==> config.mk <==
export PLATFORM = asap7
export DESIGN_NAME = m1_rgb_to_yuv_encoder_flat
export DESIGN_NICKNAME = d
export VERILOG_FILES = /design/src/rtl/m1_rgb_to_yuv_encoder_if.sv /design/src/rtl/m1_rgb_to_yuv_encoder.sv /design/src/flat_wrapper.sv
export SDC_FILE = /design/constraint.sdc
export NUM_CORES = 2
export LEC_CHECK = 0
export BUFFER_PORTS_ARGS = -buffer_cell BUFx2_ASAP7_75t_R
export CORE_ASPECT_RATIO = 0.7
export CORE_UTILIZATION = 65
export CORNER = TC
export DETAILED_ROUTE_END_ITERATION = 10
export GPL_ROUTABILITY_DRIVEN = 1
export PLACE_DENSITY = 0.91
export SKIP_LAST_GASP = 1
export SLEW_MARGIN = 10
export SYNTH_ARGS = -nofsm -noshare
export SYNTH_HDL_FRONTEND = slang
export SYNTH_SLANG_ARGS = --single-unit
==> constraint.sdc <==
# times in ps, capacitances in fF
create_clock -name Clock -period 3670 [get_ports Clock]
set_input_delay 734 -clock Clock [delete_from_list [all_inputs] [get_ports Clock]]
set_output_delay 734 -clock Clock [all_outputs]
set_load 1 [all_outputs]
==> src/rtl/m1_rgb_to_yuv_encoder_if.sv <==
// ---------------------------------------------------------------------------
// m1_rgb_to_yuv_encoder_if
//
// Single-port SRAM bus shared between the RGB-to-YUV encoder and the memory.
//
//   SRAM_address     18  word address (driven by the encoder)
//   SRAM_read_data   16  read data    (driven by the memory)
//   SRAM_write_data  16  write data   (driven by the encoder)
//   SRAM_we_n         1  write enable, active low (driven by the encoder)
//
// master: the encoder side.  slave: the memory side.
// ---------------------------------------------------------------------------
interface m1_rgb_to_yuv_encoder_if;
    logic [17:0] SRAM_address;
    logic [15:0] SRAM_read_data;
    logic [15:0] SRAM_write_data;
    logic        SRAM_we_n;

    modport master (
        output SRAM_address,
        output SRAM_write_data,
        output SRAM_we_n,
        input  SRAM_read_data
    );

    modport slave (
        input  SRAM_address,
        input  SRAM_write_data,
        input  SRAM_we_n,
        output SRAM_read_data
    );
endinterface

==> src/rtl/m1_rgb_to_yuv_encoder.sv <==
// ---------------------------------------------------------------------------
// m1_rgb_to_yuv_encoder
//
// Reads a frame of packed 8-bit RGB from the shared SRAM and writes it back
// as YUV 4:2:2 into the Y, U and V planes. Each group of 4 pixels takes a
// fixed 13-cycle schedule: 6 reads, 2 drain cycles, 1 compute cycle and
// 4 writes (Y word 0, Y word 1, U word, V word).
//
// Ports:
//   Clock   rising-edge clock
//   Reset   synchronous, active-high reset
//   Enable  start request, only looked at while idle
//   sram    SRAM bus (master side), all outputs registered
//   Done    one-cycle pulse after the last group has been written
//
// The state register names the bus cycle whose outputs are loaded at the
// next edge, so the state that carries a given bus cycle is entered one
// edge before that cycle begins.
// ---------------------------------------------------------------------------
module m1_rgb_to_yuv_encoder #(
    parameter int          NUM_GROUPS = 19200,
    parameter logic [17:0] Y_BASE     = 18'd0,
    parameter logic [17:0] U_BASE     = 18'd38400,
    parameter logic [17:0] V_BASE     = 18'd57600,
    parameter logic [17:0] RGB_BASE   = 18'd146944
) (
    input  logic                           Clock,
    input  logic                           Reset,
    input  logic                           Enable,
    m1_rgb_to_yuv_encoder_if.master        sram,
    output logic                           Done
);

    localparam int G_W = (NUM_GROUPS > 1) ? $clog2(NUM_GROUPS) : 1;
    localparam logic [G_W-1:0] LAST_GROUP = G_W'(NUM_GROUPS - 1);

    typedef enum logic [3:0] {
        IDLE, RD0, RD1, RD2, RD3, RD4, RD5, WT0, WT1, CALC,
        WY0, WY1, WU, WV, DONE
    } state_t;

    state_t          state_reg;
    logic [G_W-1:0]  g_reg;
    logic [17:0]     rgb_addr_reg;
    logic [17:0]     sram_address_reg;
    logic [15:0]     sram_write_data_reg;
    logic            sram_we_n_reg;
    logic            done_reg;

    logic [15:0]     rgb_word_reg [6];
    logic [7:0]      y_reg [4];
    logic [7:0]      u_reg [2];
    logic [7:0]      v_reg [2];

    logic [7:0]      pix_r [4];
    logic [7:0]      pix_g [4];
    logic [7:0]      pix_b [4];
    logic [7:0]      y_next [4];
    logic [7:0]      u_next [2];
    logic [7:0]      v_next [2];

    assign sram.SRAM_address    = sram_address_reg;
    assign sram.SRAM_write_data = sram_write_data_reg;
    assign sram.SRAM_we_n       = sram_we_n_reg;
    assign Done                 = done_reg;

    // Q16 fixed-point result to an 8-bit sample, saturating at both ends.
    function automatic logic [7:0] clip_q16(input int acc);
        int q;
        q = acc >>> 16;
        if (q < 0)
            return 8'd0;
        else if (q > 255)
            return 8'd255;
        else
            return q[7:0];
    endfunction

    function automatic logic [7:0] luma(input logic [7:0] r, input logic [7:0] g,
                                        input logic [7:0] b);
        int acc;
        acc = 16843 * int'({24'd0, r}) + 33030 * int'({24'd0, g})
            + 6423 * int'({24'd0, b}) + 1048576 + 32768;
        return clip_q16(acc);
    endfunction

    function automatic logic [7:0] chroma_u(input logic [7:0] r, input logic [7:0] g,
                                            input logic [7:0] b);
        int acc;
        acc = -9699 * int'({24'd0, r}) - 19071 * int'({24'd0, g})
            + 28770 * int'({24'd0, b}) + 8388608 + 32768;
        return clip_q16(acc);
    endfunction

    function automatic logic [7:0] chroma_v(input logic [7:0] r, input logic [7:0] g,
                                            input logic [7:0] b);
        int acc;
        acc = 28770 * int'({24'd0, r}) - 24117 * int'({24'd0, g})
            - 4653 * int'({24'd0, b}) + 8388608 + 32768;
        return clip_q16(acc);
    endfunction

    // Rounded average of two 8-bit components; the 9-bit sum cannot overflow.
    function automatic logic [7:0] avg2(input logic [7:0] a, input logic [7:0] b);
        logic [8:0] s;
        s = {1'b0, a} + {1'b0, b} + 9'd1;
        return s[8:1];
    endfunction

    // Each pair occupies three words: {R0,G0}, {B0,R1}, {G1,B1}.
    generate
        for (genvar gi = 0; gi < 2; gi++) begin : g_unpack
            assign pix_r[2*gi]   = rgb_word_reg[3*gi][15:8];
            assign pix_g[2*gi]   = rgb_word_reg[3*gi][7:0];
            assign pix_b[2*gi]   = rgb_word_reg[3*gi+1][15:8];
            assign pix_r[2*gi+1] = rgb_word_reg[3*gi+1][7:0];
            assign pix_g[2*gi+1] = rgb_word_reg[3*gi+2][15:8];
            assign pix_b[2*gi+1] = rgb_word_reg[3*gi+2][7:0];

            assign u_next[gi] = chroma_u(avg2(pix_r[2*gi], pix_r[2*gi+1]),
                                         avg2(pix_g[2*gi], pix_g[2*gi+1]),
                                         avg2(pix_b[2*gi], pix_b[2*gi+1]));
            assign v_next[gi] = chroma_v(avg2(pix_r[2*gi], pix_r[2*gi+1]),
                                         avg2(pix_g[2*gi], pix_g[2*gi+1]),
                                         avg2(pix_b[2*gi], pix_b[2*gi+1]));
        end

        for (genvar gi = 0; gi < 4; gi++) begin : g_luma
            assign y_next[gi] = luma(pix_r[gi], pix_g[gi], pix_b[gi]);
        end
    endgenerate

    always_ff @(posedge Clock) begin
        if (Reset) begin
            state_reg           <= IDLE;
            g_reg               <= '0;
            rgb_addr_reg        <= RGB_BASE;
            sram_address_reg    <= 18'd0;
            sram_write_data_reg <= 16'd0;
            sram_we_n_reg       <= 1'b1;
            done_reg            <= 1'b0;
            for (int i = 0; i < 6; i++) rgb_word_reg[i] <= 16'd0;
            for (int i = 0; i < 4; i++) y_reg[i] <= 8'd0;
            for (int i = 0; i < 2; i++) begin
                u_reg[i] <= 8'd0;
                v_reg[i] <= 8'd0;
            end
        end else begin
            case (state_reg)
                IDLE: begin
                    sram_we_n_reg <= 1'b1;
                    done_reg      <= 1'b0;
                    if (Enable) begin
                        g_reg        <= '0;
                        rgb_addr_reg <= RGB_BASE;
                        state_reg    <= RD0;
                    end
                end

                // Reads: the RGB pointer simply walks 6 words per group, so
                // no multiply by 6 is needed.
                RD0, RD1, RD2, RD3, RD4, RD5: begin
                    sram_address_reg <= rgb_addr_reg;
                    rgb_addr_reg     <= rgb_addr_reg + 18'd1;
                    sram_we_n_reg    <= 1'b1;
                    // Two-cycle read latency: word k arrives while the read
                    // for word k+3 is being issued.
                    case (state_reg)
                        RD3:     rgb_word_reg[0] <= sram.SRAM_read_data;
                        RD4:     rgb_word_reg[1] <= sram.SRAM_read_data;
                        RD5:     rgb_word_reg[2] <= sram.SRAM_read_data;
                        default: ;
                    endcase
                    state_reg <= state_t'(state_reg + 4'd1);
                end

                WT0: begin
                    sram_we_n_reg   <= 1'b1;
                    rgb_word_reg[3] <= sram.SRAM_read_data;
                    state_reg       <= WT1;
                end

                WT1: begin
                    sram_we_n_reg   <= 1'b1;
                    rgb_word_reg[4] <= sram.SRAM_read_data;
                    state_reg       <= CALC;
                end

                CALC: begin
                    sram_we_n_reg   <= 1'b1;
                    rgb_word_reg[5] <= sram.SRAM_read_data;
                    state_reg       <= WY0;
                end

                // Results are captured here and the first Y word goes out on
                // the same edge straight from the combinational datapath.
                WY0: begin
                    for (int i = 0; i < 4; i++) y_reg[i] <= y_next[i];
                    for (int i = 0; i < 2; i++) begin
                        u_reg[i] <= u_next[i];
                        v_reg[i] <= v_next[i];
                    end
                    sram_address_reg    <= Y_BASE + 18'({g_reg, 1'b0});
                    sram_write_data_reg <= {y_next[0], y_next[1]};
                    sram_we_n_reg       <= 1'b0;
                    state_reg           <= WY1;
                end

                WY1: begin
                    sram_address_reg    <= Y_BASE + 18'({g_reg, 1'b1});
                    sram_write_data_reg <= {y_reg[2], y_reg[3]};
                    sram_we_n_reg       <= 1'b0;
                    state_reg           <= WU;
                end

                WU: begin
                    sram_address_reg    <= U_BASE + 18'(g_reg);
                    sram_write_data_reg <= {u_reg[0], u_reg[1]};
                    sram_we_n_reg       <= 1'b0;
                    state_reg           <= WV;
                end

                WV: begin
                    sram_address_reg    <= V_BASE + 18'(g_reg);
                    sram_write_data_reg <= {v_reg[0], v_reg[1]};
                    sram_we_n_reg       <= 1'b0;
                    if (g_reg == LAST_GROUP) begin
                        g_reg     <= '0;
                        state_reg <= DONE;
                    end else begin
                        g_reg     <= g_reg + 1'b1;
                        state_reg <= RD0;
                    end
                end

                DONE: begin
                    sram_we_n_reg <= 1'b1;
                    done_reg      <= 1'b1;
                    rgb_addr_reg  <= RGB_BASE;
                    state_reg     <= IDLE;
                end

                default: begin
                    sram_we_n_reg <= 1'b1;
                    done_reg      <= 1'b0;
                    state_reg     <= IDLE;
                end
            endcase
        end
    end

endmodule

==> src/flat_wrapper.sv <==
// flat-port wrapper written by rule: the top's interface ports become plain ports
module m1_rgb_to_yuv_encoder_flat 
#(
    parameter int          NUM_GROUPS = 19200,
    parameter logic [17:0] Y_BASE     = 18'd0,
    parameter logic [17:0] U_BASE     = 18'd38400,
    parameter logic [17:0] V_BASE     = 18'd57600,
    parameter logic [17:0] RGB_BASE   = 18'd146944
)
  (Clock, Reset, Enable, Done, sram_SRAM_address, sram_SRAM_write_data, sram_SRAM_we_n, sram_SRAM_read_data);
  m1_rgb_to_yuv_encoder_if sram_i ();
  input  logic Clock;
  input  logic Reset;
  input  logic Enable;
  output logic Done;
  output wire logic [$bits(sram_i.SRAM_address)-1:0] sram_SRAM_address;
  output wire logic [$bits(sram_i.SRAM_write_data)-1:0] sram_SRAM_write_data;
  output wire logic [$bits(sram_i.SRAM_we_n)-1:0] sram_SRAM_we_n;
  input wire logic [$bits(sram_i.SRAM_read_data)-1:0] sram_SRAM_read_data;
  assign sram_SRAM_address = sram_i.SRAM_address;
  assign sram_SRAM_write_data = sram_i.SRAM_write_data;
  assign sram_SRAM_we_n = sram_i.SRAM_we_n;
  assign sram_i.SRAM_read_data = sram_SRAM_read_data;
  m1_rgb_to_yuv_encoder #(.NUM_GROUPS(NUM_GROUPS), .Y_BASE(Y_BASE), .U_BASE(U_BASE), .V_BASE(V_BASE), .RGB_BASE(RGB_BASE)) u_core (.Clock(Clock), .Reset(Reset), .Enable(Enable), .sram(sram_i), .Done(Done));
endmodule
==> Word level (Yosys, flattened, before mapping) <==
Memory sizes are Yosys's and may differ from the RTL's.
Cells that the tools add are included.
{ "word_totals": {"reg_bits": 73, "mem_bits_rw": 160, "input_bits": 19, "output_inout_bits": 36, "wordCells": 208, "memories": 4} }
{ "classes": {"addsub": 49, "multipliers": 24, "order_cmp": 16, "n_eq_ne": 16, "muxes": 68, "bitwise_logic": 14, "n_reduce_logical": 10} }
{ "memory_table": {"columns": ["memory", "depth", "width", "rd", "rd_clocked_by_memory_dff", "wr", "line_no", "rtl"], "rows": [
  ["u_core.rgb_word_reg", 6, 16, 6, 0, 6, "m1_rgb_to_yuv_encoder.sv:50", "logic [15:0] rgb_word_reg [6];"],
  ["u_core.y_reg", 4, 8, 2, 0, 4, "m1_rgb_to_yuv_encoder.sv:51", "logic [7:0] y_reg [4];"],
  ["u_core.u_reg", 2, 8, 2, 0, 2, "m1_rgb_to_yuv_encoder.sv:52", "logic [7:0] u_reg [2];"],
  ["u_core.v_reg", 2, 8, 2, 0, 2, "m1_rgb_to_yuv_encoder.sv:53", "logic [7:0] v_reg [2];"]
]} }
{ "op_table": {"columns": ["op", "n"], "rows": [
  ["adder 32 bit", 10],
  ["multiplier 15 x 8 -> 23 bit, first input constant", 12],
  ["adder 32 x 17 -> 32 bit, second input constant", 8],
  ["two-way mux 8 bit", 24],
  ["subtractor 32 bit", 6],
  ["adder 32 x 22 -> 32 bit, second input constant", 4],
  ["adder 32 x 25 -> 32 bit, second input constant", 4],
  ["greater-than comparator 16 x 9 -> 1 bit, second input constant", 8],
  ["less-than comparator 16 x 1 -> 1 bit, second input constant", 8],
  ["multiplier 13 x 8 -> 21 bit, first input constant", 6],
  ["two-way mux 16 bit", 6],
  ["case mux 18 bit (5 select lines)", 1],
  ["multiplier 14 x 8 -> 22 bit, first input constant", 4],
  ["case mux 16 bit (4 select lines)", 1],
  ["adder 8 x 8 -> 9 bit", 6],
  ["adder 9 x 1 -> 9 bit, second input constant", 6],
  ["case mux 18 bit (3 select lines)", 1],
  ["multiplier 15 x 9 -> 24 bit, first input constant", 2],
  ["case mux 4 bit (9 select lines)", 1],
  ["adder 16 x 15 -> 17 bit, first input constant", 2],
  ["two-way mux 15 bit", 2],
  ["case mux 15 bit (2 select lines)", 1],
  ["equality test 4 bit, second input constant", 7],
  ["two-way mux 1 bit", 27],
  ["other kinds (21)", 40]
]} }

==> Logic depth before layout (Yosys ltp) <==
An unclocked memory read counts as a cell.
{ "depth": {"depth_word": 12, "mapped_depth": 45, "mapped_depth_nobuf": 41} }

==> Worst setup path after synthesis <==
OpenSTA, ideal clock, no wires.
{ "synth_path": {"path_kind": "reg-to-reg", "startpoint": "memory u_core.rgb_word_reg[4][1]", "endpoint": "memory u_core.u_reg[1][4], in the netlist u_core.u_reg[0][12]", "arrival_time_ps": 1555.0, "path_slack_ps": 2094.9, "stages_incl_launch_ff": 41, "n_path_buf": 2, "synth_period_minus_slack_ps": 1575.1, "cell_sequence": "DFFHQNx1 -> BUFx2 -> BUFx2 -> INVx1 -> FAx1 -> INVx1 -> FAx1 -> INVx1 -> FAx1 -> INVx1 -> AOI21x1 -> AND2x2 -> FAx1 -> NOR2x1 -> FAx1 -> INVx1 -> FAx1 -> AO21x1 -> (+5 left out) -> INVx1 -> OAI21x1 -> XNOR2x2 -> FAx1 -> XNOR2x2 -> AND3x1 -> INVx1 -> OA21x2 -> OAI21x1 -> OA21x2 -> OAI21x1 -> OR3x1 -> OA211x2 -> OA21x2 -> AO211x2 -> OA211x2 -> XNOR2x1 -> OAI22x1"} }
{ "synth_rtl": {"columns": ["item", "line_no"], "rows": [
  ["start: declaration", "m1_rgb_to_yuv_encoder.sv:50"],
  ["end: declaration", "m1_rgb_to_yuv_encoder.sv:52"]
]} }

==> results.md <==
- Status: complete, no violations
- CTS tree: built
- DR WL/cell: between 2 and 3 µm
- Crit Reg-Reg Endpoint: u_core.v_reg[0][14]
- Final ANT Viol Nets: 0
- Clk pin slew, worst setup/hold paths: 16 ps
- CP most frequent cell: MAJx2
- Critical Path Max Stage Delay: 122 ps
- Hold Startpoint: u_core.v_reg[0][0]
- Hold Crit Class: register to register
- Slew HR: 21.9%
- Worst hold slack: 52.1 ps
- Clock Skew: about 8.6 ps
- Share of layout cells above drive strength 1: 43.5%
- Post-synth top cells: 1090 x XNOR2x2, 790 x INVx1, 595 x AO21x1
- Clock share of power: 34.3%
- Post-Syn Instances: 7782
- Initial Util: about two thirds
- Longest Clk Path Bufs: 3
- Setup TNS: 0 ps
- Mapped Area: 922 µm²
- Top_reg_cell synth: DFFHQNx1
- Library cells used by synthesis: 56
- Core Region: 1410 µm²
- Final RePlAce weighted congestion: 0.658
- Final nets: 7984
- # Max-Cap Violations: 0
- Synthesized area per cell: 0.119 µm²
- Clk root buf: BUFx16f
- Max reg flops: 96
- Worst path required time: 3725 ps
- Worst-Skew Late Latency: 78 ps
- R2r setup slk: 1996 ps
- Inserted Diodes: 0
- Fmax: approximately 0.6 GHz
- Dpl ws: 2015 ps
- Largest net degree at the start of global routing: 59
- I/O pin count: 55
- Syn. warnings: 1
- Post-DP HPWL: 18100 µm
- Hold Path Depth: 1
- Combinational share of power: 31.5%
- DRT Wirelength: 22600 µm
- Sw Share: 30.2%
- Measured slew at the worst slew-check pin: 250 ps
- Area added between synthesis and finish: -0.877%
- FP Rows: 116
- Total leakage power: 1.08 µW
- R2R depth: 37
- WHS Endpoint: u_core.v_reg[0][0]
- Hold buffer count at CTS: 0
- Most numerous cell in the Yosys netlist: XNOR2x2
- Fin crit period: 1674 ps
- Final setup viols: 0
- PD cells: 232 nW/µm²
- FF-to-FF Start: u_core.rgb_word_reg[5][9]
- P_sw: 64.0 µW
- Syn nets: 8300
- Peak VDD IR: 0.409 mV
- GRT overflow: 0
- H-tree depth: 1
- Register share of total power: roughly 34%
- Post-CTS setup repair buffer count: 0
- Die height: 33.5 µm
- DR vias: 71700
- Die ar.: approximately 1600 µm²
- Top-area cell type share of the netlist area: 19.0%
- Area contributors post-synth: XNOR2x2 19%, FAx1 11%, DFFHQNx1 6.9%
- Final Core Density: 64.9%
- RSZ-0062 raised after global routing: false
- Crit path DAT: 1729 ps
- Crit start category: register
- Setup ws final: 1996 ps
- GRT Resource Usage Total: around 16%
- Slowest stage cell on the critical path: FAx1
- DRC viols: 0
- Number of global-route vias before repair: 62100
- Synth Register Bits: 217
- CP max FO: 23
- Setup Crit Path Kind: register to register
- Post_cts resized: 0
- First-pass GRT wire length: 33800 µm
- Async SR Flop Fraction: 0%
- Clock sink total: 217
- First-pass DRT Iterations: 5
- Die W: 47.0 µm
- Via density: 9.23
- Num CTS Buffers: 14
- IO Port Bufs: 54
- Initial drt markers: around 2100
- Worst setup EP type: register
- Post-synthesis sequential area ratio: roughly 7%
- Leading area contributor after synthesis: XNOR2x2
- Power Internal: 147 µW
- Max-slew violations: 0
- Final Hold Viols: 0
- Final Cycle Share: between 40% and 50%
[power by group through the flow]
stage          Sequential (µW)  Combinational, µW  Clock, µW
6_report                  72.5               66.9       72.7
5_1_grt                   72.5               69.0       74.0
4_1_cts                   72.6               66.1       71.9
3_5_place_dp              75.0               65.9          0
3_3_place_gp              75.0               64.8          0
2_1_floorplan             74.6               58.7          0
[cells by family after synthesis]
kind of cell    after synthesis  share of synthesized area, %
buf+inv                    1249                          7.48
xor+xnor                   1416                          24.6
fa+ha+maj                   859                          16.2
flops                       217                          6.86
compound gates             1946                          24.3
simple gates               2095                          20.5
[cells in the final DEF, fill, tap and decap left out, types with 33 or more instances in the layout]
master and count:
XNOR2x2 1090, INVx1 789, AO21x1 594, FAx1 499
AND2x2 403, NAND2x1 402, MAJx2 360, OA21x2 345
XOR2x2 315, OR3x1 311, NOR2x1 281, AND3x1 272
OR2x2 230, DFFHQNx1 217, OA211x2 165, AO22x1 129
OAI21x1 120, AOI21x1 105, AO32x1 97, AO221x1 76
OR4x1 76, OA22x2 68, OAI22x1 66, BUFx3 57
AND4x1 55, BUFx2 54, AOI211x1 33
[through the flow]
stage / cell area, µm² / power, µW / instances
floorplan: 922 / 133 / 7782
global placement: 906 / 140 / 7739
detailed placement: 906 / 141 / 7739
CTS: 914 / 211 / 7763
global route: 914 / 216 / 7765
finish: 914 / 212 / 7765
[how the worst max path moves through the flow]
stage	start	to	slack (ps)	cells after the start
6_report	u_core.rgb_word_reg[5][9]	u_core.v_reg[0][14]	1996	37
2_1_floorplan	u_core.rgb_word_reg[4][1]	u_core.u_reg[0][12]	2095	40
5_1_grt	u_core.rgb_word_reg[0][1]	u_core.u_reg[0][7]	1955	36
3_5_place_dp	u_core.rgb_word_reg[3][1]	u_core.u_reg[0][14]	2015	35
4_1_cts	u_core.rgb_word_reg[5][9]	u_core.u_reg[0][12]	2011	35
3_3_place_gp	u_core.rgb_word_reg[5][9]	u_core.u_reg[0][14]	2062	35
[cell type report]
cell class	instances	area [µm²]
clock buffers	17	6.85
clock inverters	7	1.11
fillers	6373	495
inverters	806	35.5
multi-input cells	6316	790
flip-flops and latches	217	63.3
well taps	291	8.49
repair buffers	111	8.92
[routing by layer]
| layer | wire, µm | up-vias | GRT usage [%] | share of wire, % |
|---|---|---|---|---|
| M3 | 9860 | 7402 | 29.6 | 44 |
| M1 | - | 24800 | - | - |
| M6 | 75 | 2 | 0.372 | 0.33 |
| M4 | 5160 | 477 | 9.20 | 23 |
| M2 | 7050 | 39000 | 40.5 | 31 |
| M7 | 6 | - | 0.0425 | 0.027 |
| M5 | 404 | 38 | 1.49 | 1.8 |
[critical path, delay by kind of cell (launching register included)]
family | cells | cell delay [ps]
simple gates | 4 | 104
flops | 1 | 106
compound gates | 7 | 220
buf+inv | 4 | 210
fa+ha+maj | 15 | 660
xor+xnor | 7 | 337
(Power assumes the default switching activity.)
